### src/rtl/ld_pkg.sv
// Shared definitions for the load queue: load opcodes and the FSM state encoding.
package ld_pkg;

    localparam logic [3:0] OP_LD  = 4'd4;
    localparam logic [3:0] OP_LDR = 4'd5;

    typedef enum logic {
        ST_IDLE = 1'b0,
        ST_WAIT = 1'b1
    } state_t;

    function automatic logic is_load(input logic [3:0] op);
        return (op == OP_LD) || (op == OP_LDR);
    endfunction

endpackage

### src/rtl/ld_cache.sv
// Fully-associative one-word data cache: combinational lookup, fill into the
// lowest free line (else the round-robin victim), and store-snoop invalidate.
module ld_cache
    import ld_pkg::*;
#(
    parameter int LINES  = 4,
    parameter int ADDR_W = 16,
    parameter int DATA_W = 16
) (
    input  logic              clk,
    input  logic              rst,
    input  logic [ADDR_W-1:0] lookup_addr,
    output logic              hit,
    output logic [DATA_W-1:0] hit_data,
    input  logic              fill_en,
    input  logic [ADDR_W-1:0] fill_addr,
    input  logic [DATA_W-1:0] fill_data,
    input  logic              inv_valid,
    input  logic [ADDR_W-1:0] inv_addr
);

    localparam int VW = (LINES > 1) ? $clog2(LINES) : 1;

    logic [LINES-1:0]  line_valid;
    logic [ADDR_W-1:0] line_addr [LINES];
    logic [DATA_W-1:0] line_data [LINES];
    logic [VW-1:0]     victim;
    logic [VW-1:0]     free_idx;
    logic              free_found;
    logic              fill_ok;

    always_comb begin
        hit      = 1'b0;
        hit_data = '0;
        for (int i = 0; i < LINES; i++) begin
            if (line_valid[i] && (line_addr[i] == lookup_addr)) begin
                hit      = 1'b1;
                hit_data = line_data[i];
            end
        end
    end

    // Scan downward so the lowest-index invalid line wins.
    always_comb begin
        free_found = 1'b0;
        free_idx   = '0;
        for (int i = LINES - 1; i >= 0; i--) begin
            if (!line_valid[i]) begin
                free_found = 1'b1;
                free_idx   = VW'(i);
            end
        end
    end

    // A fill racing an invalidate of the same address must not leave the line valid.
    assign fill_ok = fill_en && !(inv_valid && (inv_addr == fill_addr));

    always_ff @(posedge clk) begin
        if (rst) begin
            line_valid <= '0;
            victim     <= '0;
        end else begin
            for (int i = 0; i < LINES; i++) begin
                if (inv_valid && line_valid[i] && (line_addr[i] == inv_addr)) begin
                    line_valid[i] <= 1'b0;
                end
            end
            if (fill_ok) begin
                if (free_found) begin
                    line_valid[free_idx] <= 1'b1;
                    line_addr[free_idx]  <= fill_addr;
                    line_data[free_idx]  <= fill_data;
                end else begin
                    line_valid[victim] <= 1'b1;
                    line_addr[victim]  <= fill_addr;
                    line_data[victim]  <= fill_data;
                    victim <= (victim == VW'(LINES - 1)) ? '0 : victim + VW'(1);
                end
            end
        end
    end

endmodule

### src/rtl/ld_queue.sv
// In-order load queue: accepts LD/LDR from the reservation stations, serves
// hits from ld_cache and misses from memory, completing strictly in order.
//
// state   | meaning
// --------+---------------------------------------------------------------
// ST_IDLE | head (if any) looked up in cache; hit completes, miss requests
// ST_WAIT | read issued for head; waiting for response with matching address
module ld_queue
    import ld_pkg::*;
#(
    parameter int DEPTH  = 4,
    parameter int LINES  = 4,
    parameter int TAG_W  = 6,
    parameter int ADDR_W = 16,
    parameter int DATA_W = 16
) (
    input  logic              clk,
    input  logic              rst,
    input  logic              valid,
    input  logic [TAG_W-1:0]  rs_num,
    input  logic [3:0]        op,
    input  logic [ADDR_W-1:0] val0,
    input  logic [ADDR_W-1:0] val1,
    output logic              valid_out,
    output logic [TAG_W-1:0]  rs_num_out,
    output logic [3:0]        op_out,
    output logic [DATA_W-1:0] res_out,
    output logic              mem_re,
    output logic [ADDR_W-1:0] mem_raddr,
    input  logic [ADDR_W-1:0] mem_addr_out,
    input  logic [DATA_W-1:0] mem_data_out,
    input  logic              mem_ready,
    input  logic              inv_valid,
    input  logic [ADDR_W-1:0] inv_addr,
    output logic              busy
);

    localparam int PW = $clog2(DEPTH);
    localparam int CW = PW + 1;

    logic [ADDR_W-1:0] q_addr [DEPTH];
    logic [TAG_W-1:0]  q_tag  [DEPTH];
    logic [3:0]        q_op   [DEPTH];
    logic [PW-1:0]     wr_ptr;
    logic [PW-1:0]     rd_ptr;
    logic [CW-1:0]     count;
    state_t            state;

    logic [ADDR_W-1:0] acc_addr;
    logic [ADDR_W-1:0] head_addr;
    logic              cache_hit;
    logic [DATA_W-1:0] cache_data;
    logic              lookup_hit;
    logic              not_empty;
    logic              push;
    logic              pop;
    logic              do_hit;
    logic              do_miss;
    logic              do_resp;

    assign busy      = (count == CW'(DEPTH));
    assign not_empty = (count != '0);
    assign push      = valid && !busy && is_load(op);
    assign acc_addr  = (op == OP_LDR) ? val0 + val1 : val0;
    assign head_addr = q_addr[rd_ptr];

    // A line being invalidated this cycle cannot serve the lookup.
    assign lookup_hit = cache_hit && !(inv_valid && (inv_addr == head_addr));
    assign do_hit     = (state == ST_IDLE) && not_empty && lookup_hit;
    assign do_miss    = (state == ST_IDLE) && not_empty && !lookup_hit;
    assign do_resp    = (state == ST_WAIT) && mem_ready && (mem_addr_out == head_addr);
    assign pop        = do_hit || do_resp;

    ld_cache #(
        .LINES (LINES),
        .ADDR_W(ADDR_W),
        .DATA_W(DATA_W)
    ) u_cache (
        .clk        (clk),
        .rst        (rst),
        .lookup_addr(head_addr),
        .hit        (cache_hit),
        .hit_data   (cache_data),
        .fill_en    (do_resp),
        .fill_addr  (head_addr),
        .fill_data  (mem_data_out),
        .inv_valid  (inv_valid),
        .inv_addr   (inv_addr)
    );

    always_ff @(posedge clk) begin
        if (rst) begin
            wr_ptr <= '0;
            rd_ptr <= '0;
            count  <= '0;
        end else begin
            if (push) begin
                q_addr[wr_ptr] <= acc_addr;
                q_tag[wr_ptr]  <= rs_num;
                q_op[wr_ptr]   <= op;
                wr_ptr         <= wr_ptr + PW'(1);
            end
            if (pop) begin
                rd_ptr <= rd_ptr + PW'(1);
            end
            case ({push, pop})
                2'b10:   count <= count + CW'(1);
                2'b01:   count <= count - CW'(1);
                default: count <= count;
            endcase
        end
    end

    always_ff @(posedge clk) begin
        if (rst) begin
            state      <= ST_IDLE;
            valid_out  <= 1'b0;
            mem_re     <= 1'b0;
            mem_raddr  <= '0;
            res_out    <= '0;
            op_out     <= '0;
            rs_num_out <= '1;
        end else begin
            valid_out <= 1'b0;
            mem_re    <= 1'b0;
            case (state)
                ST_IDLE: begin
                    if (do_hit) begin
                        valid_out  <= 1'b1;
                        res_out    <= cache_data;
                        rs_num_out <= q_tag[rd_ptr];
                        op_out     <= q_op[rd_ptr];
                    end else if (do_miss) begin
                        mem_re    <= 1'b1;
                        mem_raddr <= head_addr;
                        state     <= ST_WAIT;
                    end
                end
                ST_WAIT: begin
                    if (do_resp) begin
                        valid_out  <= 1'b1;
                        res_out    <= mem_data_out;
                        rs_num_out <= q_tag[rd_ptr];
                        op_out     <= q_op[rd_ptr];
                        state      <= ST_IDLE;
                    end
                end
                default: state <= ST_IDLE;
            endcase
        end
    end

endmodule

### config.mk
export PLATFORM = asap7
export DESIGN_NAME = ld_queue
export DESIGN_NICKNAME = d
export VERILOG_FILES = /design/src/rtl/ld_pkg.sv /design/src/rtl/ld_cache.sv /design/src/rtl/ld_queue.sv
export SDC_FILE = /design/constraint.sdc
export NUM_CORES = 1
export LEC_CHECK = 0
export BUFFER_PORTS_ARGS = -buffer_cell BUFx3_ASAP7_75t_R
export CORE_AREA = 0.5 0.5 29.2 29.4
export CORNER = TC
export DETAILED_ROUTE_END_ITERATION = 8
export DIE_AREA = 0 0 29.7 29.9
export PLACE_DENSITY_LB_ADDON = 0.2
export SLEW_MARGIN = 20
export SYNTH_ARGS = -nofsm -noshare
export SYNTH_HDL_FRONTEND = slang
export SYNTH_SLANG_ARGS = --single-unit
### constraint.sdc
# times in ps, capacitances in fF
create_clock -name clk -period 640 [get_ports clk]
set_input_delay 64 -clock clk [delete_from_list [all_inputs] [get_ports clk]]
set_output_delay 64 -clock clk [all_outputs]
set_load 5 [all_outputs]
==> flow_summary.json, run 1 <==
{
  "status": "completed",
  "max_freq_mhz": 1580,
  "grt_use_total": 0.0802,
  "ant_nets": 0,
  "synthTopCellsByArea": "DFFHQNx1 (35%), NAND2x1 (11%), OA21x2 (9.4%)",
  "drc_errors": 0,
  "start_util": 0.300,
  "hold_viol": 0,
  "path_depth": 13,
  "path_class": "flop to flop",
  "hold_depth": 3,
  "clock_latency_ps": 93,
  "synthXorXnorAreaFrac": 0.0817,
  "nNetsFinal": 2013,
  "p_per_area_nw_per_um2": 4980,
  "gp_congestion": 0.578,
  "seq_power_share": 0.441,
  "switching_power_uw": 369,
  "yosysTopAreaCell": "DFFHQNx1",
  "synthDistinctLibCells": 45,
  "die_x_microns": 29.7,
  "clockPowerShare": 0.335,
  "cts_tree": "built",
  "design_area_sq_um": 267,
  "worst-path-buf-inv": 2,
  "p_sw_frac": 0.278,
  "final_cell_mix": "NAND2x1 (310), DFFHQNx1 (291), OA21x2 (225), BUFx3 (158), INVx1 (133)",
  "rows": 106,
  "ff2ff_path_depth": 13,
  "finalSetupViolCount": 0,
  "grt_pass1_wl_microns": 8850,
  "grt-ovfl-total": 0,
  "root_buffer": "BUFx8",
  "timing.final.crit_period_ps": 635,
  "synth_compound_area_frac": 0.267,
  "core_sq_um": 819,
  "synth.avg_cell_area_sq_um": 0.134,
  "leakagePower_nw": 258,
  "synth_cells": 1827,
  "synthArstFlopShare": 0,
  "crit_top_cell": "NAND2x1",
  "vias_per_cell": 7.57,
  "cpMaxStageDelayCell": "DFFHQNx2",
  "start_kind": "flop",
  "clkTransAtPathRegs_ps": 19,
  "skew_ps": 10.8,
  "drv_slew": 0,
  "cts_htree_levels": 1,
  "crit_chain": "BUFx6f, NAND2x1, OA211x2, OR2x2, AO222x2, OR5x1, OR4x1, AND5x1, AOI21x1, NAND2x2, BUFx10, NAND2x1, OA21x2",
  "worst-path-max-fanout": 59,
  "internal-power_uw": 958,
  "synthSimpleGateAreaFrac": 0.226,
  "place_ws_ps": 36.1,
  "synth_fa_ha_area_frac": 0.00701,
  "grt_pass1_vias": 14800,
  "area_growth_pct": 8.75,
  "hp-class": "primary input to flop",
  "diodes": 0,
  "clkSinkCount": 292,
  "mostFrequentLayoutCell": "NAND2x1",
  "synth_area_sq_um": 245,
  "synth.top_cell.area_share": 0.347,
  "crit_family": "simple AND/OR/NAND/NOR gates",
  "die_area_sq_um": 888,
  "dpl.hpwl_microns": 4380,
  "worst_slew_pin_slew_ps": 209,
  "synth_warnings": 1,
  "max-cap-violations": 0,
  "comb_power_share": 0.225,
  "ios": 140,
  "postCtsSetupBuffers": 0,
  "rsz0062_at_grt": "false",
  "layout-drive-gt1-share": 0.438,
  "slew_headroom": 0.346,
  "drt_iter0_drc": 246,
  "ys_ff_latch": 292,
  "wl_per_cell_microns": 2.76,
  "fin_tns_setup_ps": 0,
  "fin_crit_sh": 0.992,
  "utilization": 0.326,
  "fp.dieH_microns": 29.9,
  "port_buffers": 139,
  "cts_made_buffers": 19,
  "clk_path_buf_depth": 3,
  "synth_comb_area_leader": "compound AO/OA/AOI/OAI gates",
  "synthFlopType": "DFFHQNx1",
  "arrival_ps": 707,
  "routed_wirelength_microns": 6040,
  "synth_nets": 1924,
  "first_pass_iters": 4,
  "max-vdd-ir-drop_mv": 1.98,
  "seq_area_frac_synth": 0.347,
  "endpoint_kind": "flop",
  "via_count": 16600,
  "crit_required_ps": 712,
  "grt_max_degree": 65,
  "max_stage_delay_ps": 69,
  "placed_cell_area_sq_um": 257,
  "timing.final.ws_setup_ps": 5.16
}
==> tightest hold or removal path: stages <==
cell	delay, ps
BUFx2	15
BUFx3	18
AO21x1	20
==> synth_stat cells, types with 2 or more instances <==
master / instances
NAND2x1: 312
DFFHQNx1: 292
OA21x2: 225
INVx1: 133
AND2x2: 94
BUFx2: 80
AO21x1: 71
OA211x2: 69
XOR2x2: 65
XNOR2x2: 60
OR3x1: 53
AOI211x1: 38
OR2x2: 28
NOR2x1: 26
OR4x1: 26
BUFx3: 24
AO211x2: 23
OA31x2: 19
OAI21x1: 19
AND3x1: 18
AND4x1: 17
AOI21x1: 14
AO221x1: 12
OR5x1: 11
MAJx2: 10
OAI22x1: 10
AND5x1: 9
BUFx6f: 9
BUFx12f: 8
NOR3x1: 8
AO22x1: 7
AOI22x1: 6
AO222x2: 5
OA22x2: 5
AO31x2: 3
BUFx4f: 3
NAND3x1: 3
OA33x2: 3
FAx1: 2
NAND2x2: 2
==> cells by family (layout without fill, tap and decap cells) <==
logic type | count (synthesis) | after routing
buffers and inverters | 259 | 359
and+or+nand+nor | 608 | 608
AOI/OAI and AO/OA | 531 | 531
adders and majority gates | 12 | 12
DFF | 292 | 292
xor gates and xnor gates | 125 | 125
==> through the flow <==
stage	total power, mW	hold WS [ps]	cells
floorplan	0.838	49.5	1827
global placement	0.898	51.0	2138
detailed placement	0.898	50.9	2138
CTS	1.34	6.38	2193
global route	1.37	7.05	2193
finish	1.33	12.5	2193
==> area by class of cell <==
class / instances / area (sq um)
Clock buffer: 26 / 6.97
Inverter: 135 / 5.96
Tap cell: 266 / 7.76
Clock inverter: 6 / 0.962
Sequential cell: 292 / 85.2
Timing Repair Buffer: 192 / 17.2
Fill cell: 3786 / 552
Multi-Input combinational cell: 1276 / 143
==> power groups by stage <==
stage | clock (mW) | sequential, mW | combinational [mW]
floorplan | 0 | 0.601 | 0.237
global placement | 0 | 0.603 | 0.295
detailed placement | 0 | 0.603 | 0.295
CTS | 0.453 | 0.586 | 0.299
global route | 0.470 | 0.584 | 0.311
finish | 0.444 | 0.585 | 0.298
==> registers in the layout (all words and copies together), names as in the netlist, named ones only <==
signal / flops
q_op: 16
state: 1
rs_num_out: 6
wr_ptr: 2
u_cache.line_data: 64
mem_re: 1
q_addr: 64
op_out: 4
res_out: 16
u_cache.line_valid: 4
u_cache.line_addr: 64
mem_raddr: 16
u_cache.victim: 2
count: 3
q_tag: 24
rd_ptr: 2
valid_out: 1
==> timing repair <==
action                                  4_1_cts  5_1_grt
hold buffers                                 23        0
endpoints found under the hold margin        88        0
resized for setup                             0        3
endpoints found under the setup margin        0       17
==> worst paths after layout <==
check	from	to	slack (ps)
hold / removal	rs_num[2]	q_tag[0][2]	12
hold reg to reg	q_op[3][2]	q_op[3][2]	51
setup / recovery	flop	u_cache.line_data[0][2]	5
setup reg to reg	flop	u_cache.line_data[0][2]	5
==> metal layers <==
layer / vias to the layer above / track usage / routed length [microns]
M1: 6406 / - / -
M5: 0 / 0.0129 / 125
M2: 9385 / 0.200 / 2690
M6: 0 / 0 / 0
M3: 709 / 0.161 / 2880
M4: 109 / 0.0136 / 355
M7: - / 0 / 0
Power figures use the tool's default switching activity.
==> inputs of run 2 (changes only) <==
Settings changed: CTS_CLUSTER_SIZE set to 28.
Clock period 640 ps to 780 ps, I/O delays scaled along.
==> run 2 against run 1 <==
Against the previous run: routed wire length grew 0.66%; first-iteration DRC count rose by 17%; via count fell by 0.33%.
==> flow_summary.json, run 2 (synthesis results as in run 1) <==
{
  "status": "completed",
  "core_sq_um": 819,
  "endpoint_kind": "flop",
  "switching_power_uw": 311,
  "hp-class": "primary input to flop",
  "hold_depth": 2,
  "layout-drive-gt1-share": 0.430,
  "worst-path-max-fanout": 80,
  "cts_htree_levels": 1,
  "seq_power_share": 0.426,
  "hold_viol": 0,
  "leakagePower_nw": 257,
  "cts_made_buffers": 20,
  "gp_congestion": 0.575,
  "port_buffers": 139,
  "fp.dieH_microns": 29.9,
  "path_class": "flop to flop",
  "start_kind": "flop",
  "worst_slew_pin_slew_ps": 213,
  "skew_ps": 10.5,
  "cts.hold.buffers_added": 0,
  "max_freq_mhz": 1520,
  "grt-ovfl-total": 0,
  "die_area_sq_um": 888,
  "diodes": 0,
  "via_count": 16600,
  "slew_headroom": 0.334,
  "grt_pass1_vias": 14700,
  "timing.final.crit_period_ps": 660,
  "root_buffer": "BUFx8",
  "clock_latency_ps": 93,
  "fin_crit_sh": 0.846,
  "start_util": 0.300,
  "design_area_sq_um": 266,
  "grt_pass1_wl_microns": 8850,
  "wl_m3_microns": 2880,
  "nNetsFinal": 1987,
  "ios": 140,
  "wl_per_cell_microns": 2.80,
  "ctsResizeCount": 0,
  "clk_path_buf_depth": 3,
  "clkSinkCount": 292,
  "wl_m2_microns": 2780,
  "arrival_ps": 735,
  "postCtsSetupBuffers": 0,
  "ff2ff_path_depth": 11,
  "final_cell_mix": "NAND2x1 (312), DFFHQNx1 (291), OA21x2 (225), BUFx3 (158), INVx1 (133)",
  "internal-power_uw": 817,
  "fin_tns_setup_ps": 0,
  "dpl.hpwl_microns": 4340,
  "top_regs": "q_addr: 64 flops, u_cache.line_addr: 64 flops, u_cache.line_data: 64 flops",
  "area_growth_pct": 8.30,
  "comb_power_share": 0.212,
  "crit_required_ps": 855,
  "first_pass_iters": 6,
  "rsz0062_at_grt": "false",
  "max-vdd-ir-drop_mv": 1.75,
  "clkTransAtPathRegs_ps": 17,
  "drc_errors": 0,
  "p_per_area_nw_per_um2": 4240,
  "clockPowerShare": 0.362,
  "ant_nets": 0,
  "finalSetupViolCount": 0,
  "ff_latch_area_sq_um": 85.2,
  "vias_per_cell": 7.63,
  "utilization": 0.324,
  "p_sw_frac": 0.276,
  "drt_iter0_drc": 287,
  "multiInputGateArea_sq_um": 143,
  "max-cap-violations": 0,
  "rows": 106,
  "placed_cell_area_sq_um": 256,
  "routed_wirelength_microns": 6080,
  "num-fill-cells": 3764,
  "drv_slew": 0,
  "route.m4.wl_microns": 320,
  "die_x_microns": 29.7,
  "grt_max_degree": 81,
  "grt_use_total": 0.0806,
  "mostFrequentLayoutCell": "NAND2x1",
  "cts_tree": "built"
}
## run 2: worst paths after layout
kind | start | to | slack, ps
setup / recovery | flop | op_out[3] | 120
hold reg to reg | q_op[3][2] | q_op[3][2] | 51
hold / removal | rs_num[5] | q_tag[0][5] | 9
setup reg to reg | flop | op_out[3] | 120
## run 2: per-layer routing
metal  GRT usage  up-vias  part of all wire
M1             -     6358                 -
M2         0.202     9430              0.46
M3         0.163      655              0.47
M4        0.0123      111             0.053
M5        0.0126        0             0.017
M6             0        0                 0
M7             0        -                 0
## run 2: power by group through the flow
stage | Combinational, mW | Clock, mW | Sequential (mW)
finish | 0.239 | 0.409 | 0.480
global route | 0.248 | 0.429 | 0.480
CTS | 0.239 | 0.414 | 0.481
detailed placement | 0.238 | 0 | 0.495
global placement | 0.238 | 0 | 0.495
floorplan | 0.195 | 0 | 0.493
## run 2: stage by stage
stage / setup slack [ps] / hold slack [ps] / total power, mW / instances
detailed placement: 121 / 50.8 / 0.733 / 2130
global route: 101 / 3.12 / 1.16 / 2170
global placement: 125 / 50.8 / 0.733 / 2130
finish: 120 / 8.88 / 1.13 / 2170
CTS: 117 / 1.98 / 1.13 / 2166
floorplan: 264 / 49.5 / 0.688 / 1827
## run 2: area by class of cell
cell class              instances  area share
multi-input cells            1276       0.536
well taps                     266      0.0292
repair buffers                165      0.0559
flip-flops and latches        292       0.321
inverters                     135      0.0224
clock buffers                  26      0.0302
clock inverters                10     0.00538
## run 2: worst max-delay path, stage by stage (launching register included)
cell and delay (ps):
DFFHQNx2 69, BUFx6f 51, AND2x2 45, AO211x2 27, NAND2x1 58, XNOR2x2 50, OR4x1 39, OR5x1 48
OR4x1 41, OA31x2 71, INVx2 74, OA211x2 45
==> inputs of run 3 (changes only) <==
Clock period 780 ps to 570 ps, I/O delays scaled along.
==> run 3 against run 2 <==
Against the previous run: setup slack got worse by 120 ps; maximum frequency rose by 17%; critical endpoint is now u_cache.line_data[0][3]; largest power group unchanged; highest routed layer unchanged; clock skew is 0.37 ps lower; global-route usage is 0.088 points higher.
==> flow_summary.json, run 3 (synthesis results as in run 1) <==
{
  "status": "completed",
  "ant_nets": 0,
  "mostFrequentLayoutCell": "NAND2x1",
  "wl_m3_microns": 2870,
  "diodes": 0,
  "busiest_layer": "M2",
  "clkSinkCount": 292,
  "die_x_microns": 29.7,
  "endpoint_kind": "flop",
  "max_freq_mhz": 1770,
  "crit_required_ps": 644,
  "grt_max_degree": 50,
  "area_growth_pct": 11.1,
  "clk_path_buf_depth": 3,
  "cts_made_buffers": 20,
  "gp_congestion": 0.595,
  "first_pass_iters": 6,
  "total_power_mw": 1.55,
  "finalSetupViolCount": 0,
  "start_kind": "flop",
  "p_per_area_nw_per_um2": 5700,
  "max_stage_delay_ps": 63,
  "grt_pass1_wl_microns": 8980,
  "drv_slew": 0,
  "wl_per_cell_microns": 2.74,
  "dpl.hpwl_microns": 4550,
  "grt_use_total": 0.0815,
  "final_cell_mix": "NAND2x1 (311), DFFHQNx1 (291), OA21x2 (225), BUFx3 (190), INVx1 (133)",
  "max-cap-violations": 0,
  "worst-path-max-fanout": 31,
  "core_sq_um": 819,
  "cts_htree_levels": 1,
  "wl_m2_microns": 2810,
  "arrival_ps": 640,
  "route.m4.wl_microns": 332,
  "grt_use_m4": 0.0141,
  "fp.dieH_microns": 29.9,
  "grt_pass1_vias": 14900,
  "worst_slew_pin_slew_ps": 164,
  "grt-ovfl-total": 0,
  "grt_use_m2": 0.209,
  "r2r_slack_ps": 5,
  "num-fill-cells": 3797,
  "ios": 140,
  "multiInputGateArea_sq_um": 143,
  "drc_errors": 0,
  "die_area_sq_um": 888,
  "design_area_sq_um": 273,
  "clock_latency_ps": 92,
  "port_buffers": 139,
  "root_buffer": "BUFx8",
  "start_util": 0.300,
  "timing.final.crit_period_ps": 565,
  "cts_tree": "built",
  "rows": 106,
  "leakagePower_nw": 270,
  "drt_iter0_drc": 315,
  "vias_per_cell": 7.43,
  "place_ws_ps": 14.9,
  "ff_latch_area_sq_um": 85.2,
  "fin_crit_sh": 0.992,
  "hold_viol": 0,
  "path_class": "flop to flop",
  "crit_family": "simple AND/OR/NAND/NOR gates",
  "top_regs": "q_addr: 64 flops, u_cache.line_addr: 64 flops, u_cache.line_data: 64 flops",
  "skew_ps": 10.2,
  "timing.final.ws_setup_ps": 4.73,
  "routed_wirelength_microns": 6140,
  "clkTransAtPathRegs_ps": 16,
  "via_count": 16700,
  "placed_cell_area_sq_um": 261,
  "hp-class": "primary input to flop",
  "crit_chain": "INVx1, BUFx6f, OA211x2, OR2x2, AO222x2, OR5x1, OR4x1, AND5x1, AOI21x1, BUFx3, NAND2x2, BUFx10, NAND2x1, OA21x2",
  "nNetsFinal": 2058,
  "utilization": 0.333,
  "cpMaxStageDelayCell": "OA211x2",
  "max-vdd-ir-drop_mv": 2.13,
  "layout-drive-gt1-share": 0.451,
  "slew_headroom": 0.489,
  "grtUsagem3": 0.161,
  "worst-path-buf-inv": 4
}
run 3: cell count changes in the layout (fill, tap and decap cells not counted), sizes merged:
| cell | change |
|---|---|
| BUF | +72 |
| CKINVDC | -1 |
run 3: power breakdown:
group	internal [mW]	total [mW]	switching (mW)
registers	0.641	0.657	0.0161
logic	0.180	0.346	0.167
clock network	0.305	0.550	0.246
run 3: worst register-to-register path: cells and delay by family, from the launching register on:
family / cells / stage delay [ps]
AO/OA/AOI/OAI: 4 / 174
buffers and inverters: 4 / 115
flip-flops: 1 / 58
AND/OR/NAND/NOR: 6 / 204
run 3: metal layers:
metal	up-vias	part of all wire
M4	113	0.054
M6	0	0
M3	671	0.47
M2	9367	0.46
M1	6500	-
M7	-	0
M5	0	0.020
run 3: repair_timing:
item	CTS	global route
hold buffers	23	0
resized for setup	0	4
endpoints found under the hold margin	91	0
setup buffers	0	3
endpoints found under the setup margin	0	25
run 3: layout make-up:
cell class              instances  area share
clock inverters                 9     0.00444
repair buffers                236      0.0803
flip-flops and latches        292       0.312
clock buffers                  27      0.0290
well taps                     266      0.0285
multi-input cells            1276       0.524
inverters                     135      0.0219
run 3: final timing paths:
path                              to  startpoint  depth (start not counted)
max          u_cache.line_data[0][3]        flop                         14
min                      q_tag[0][0]   rs_num[0]                          3
max reg2reg  u_cache.line_data[0][3]        flop                         14
min reg2reg               q_op[3][2]  q_op[3][2]                          1
run 3: through the flow:
stage / cells / TNS [ps] / hold slack (ps)
2_1_floorplan: 1827 / 0 / 49.5
3_3_place_gp: 2179 / 0 / 50.9
3_5_place_dp: 2179 / 0 / 50.9
4_1_cts: 2238 / 0 / 2.73
5_1_grt: 2241 / -1.24 / 2.59
6_report: 2241 / 0 / 8.06
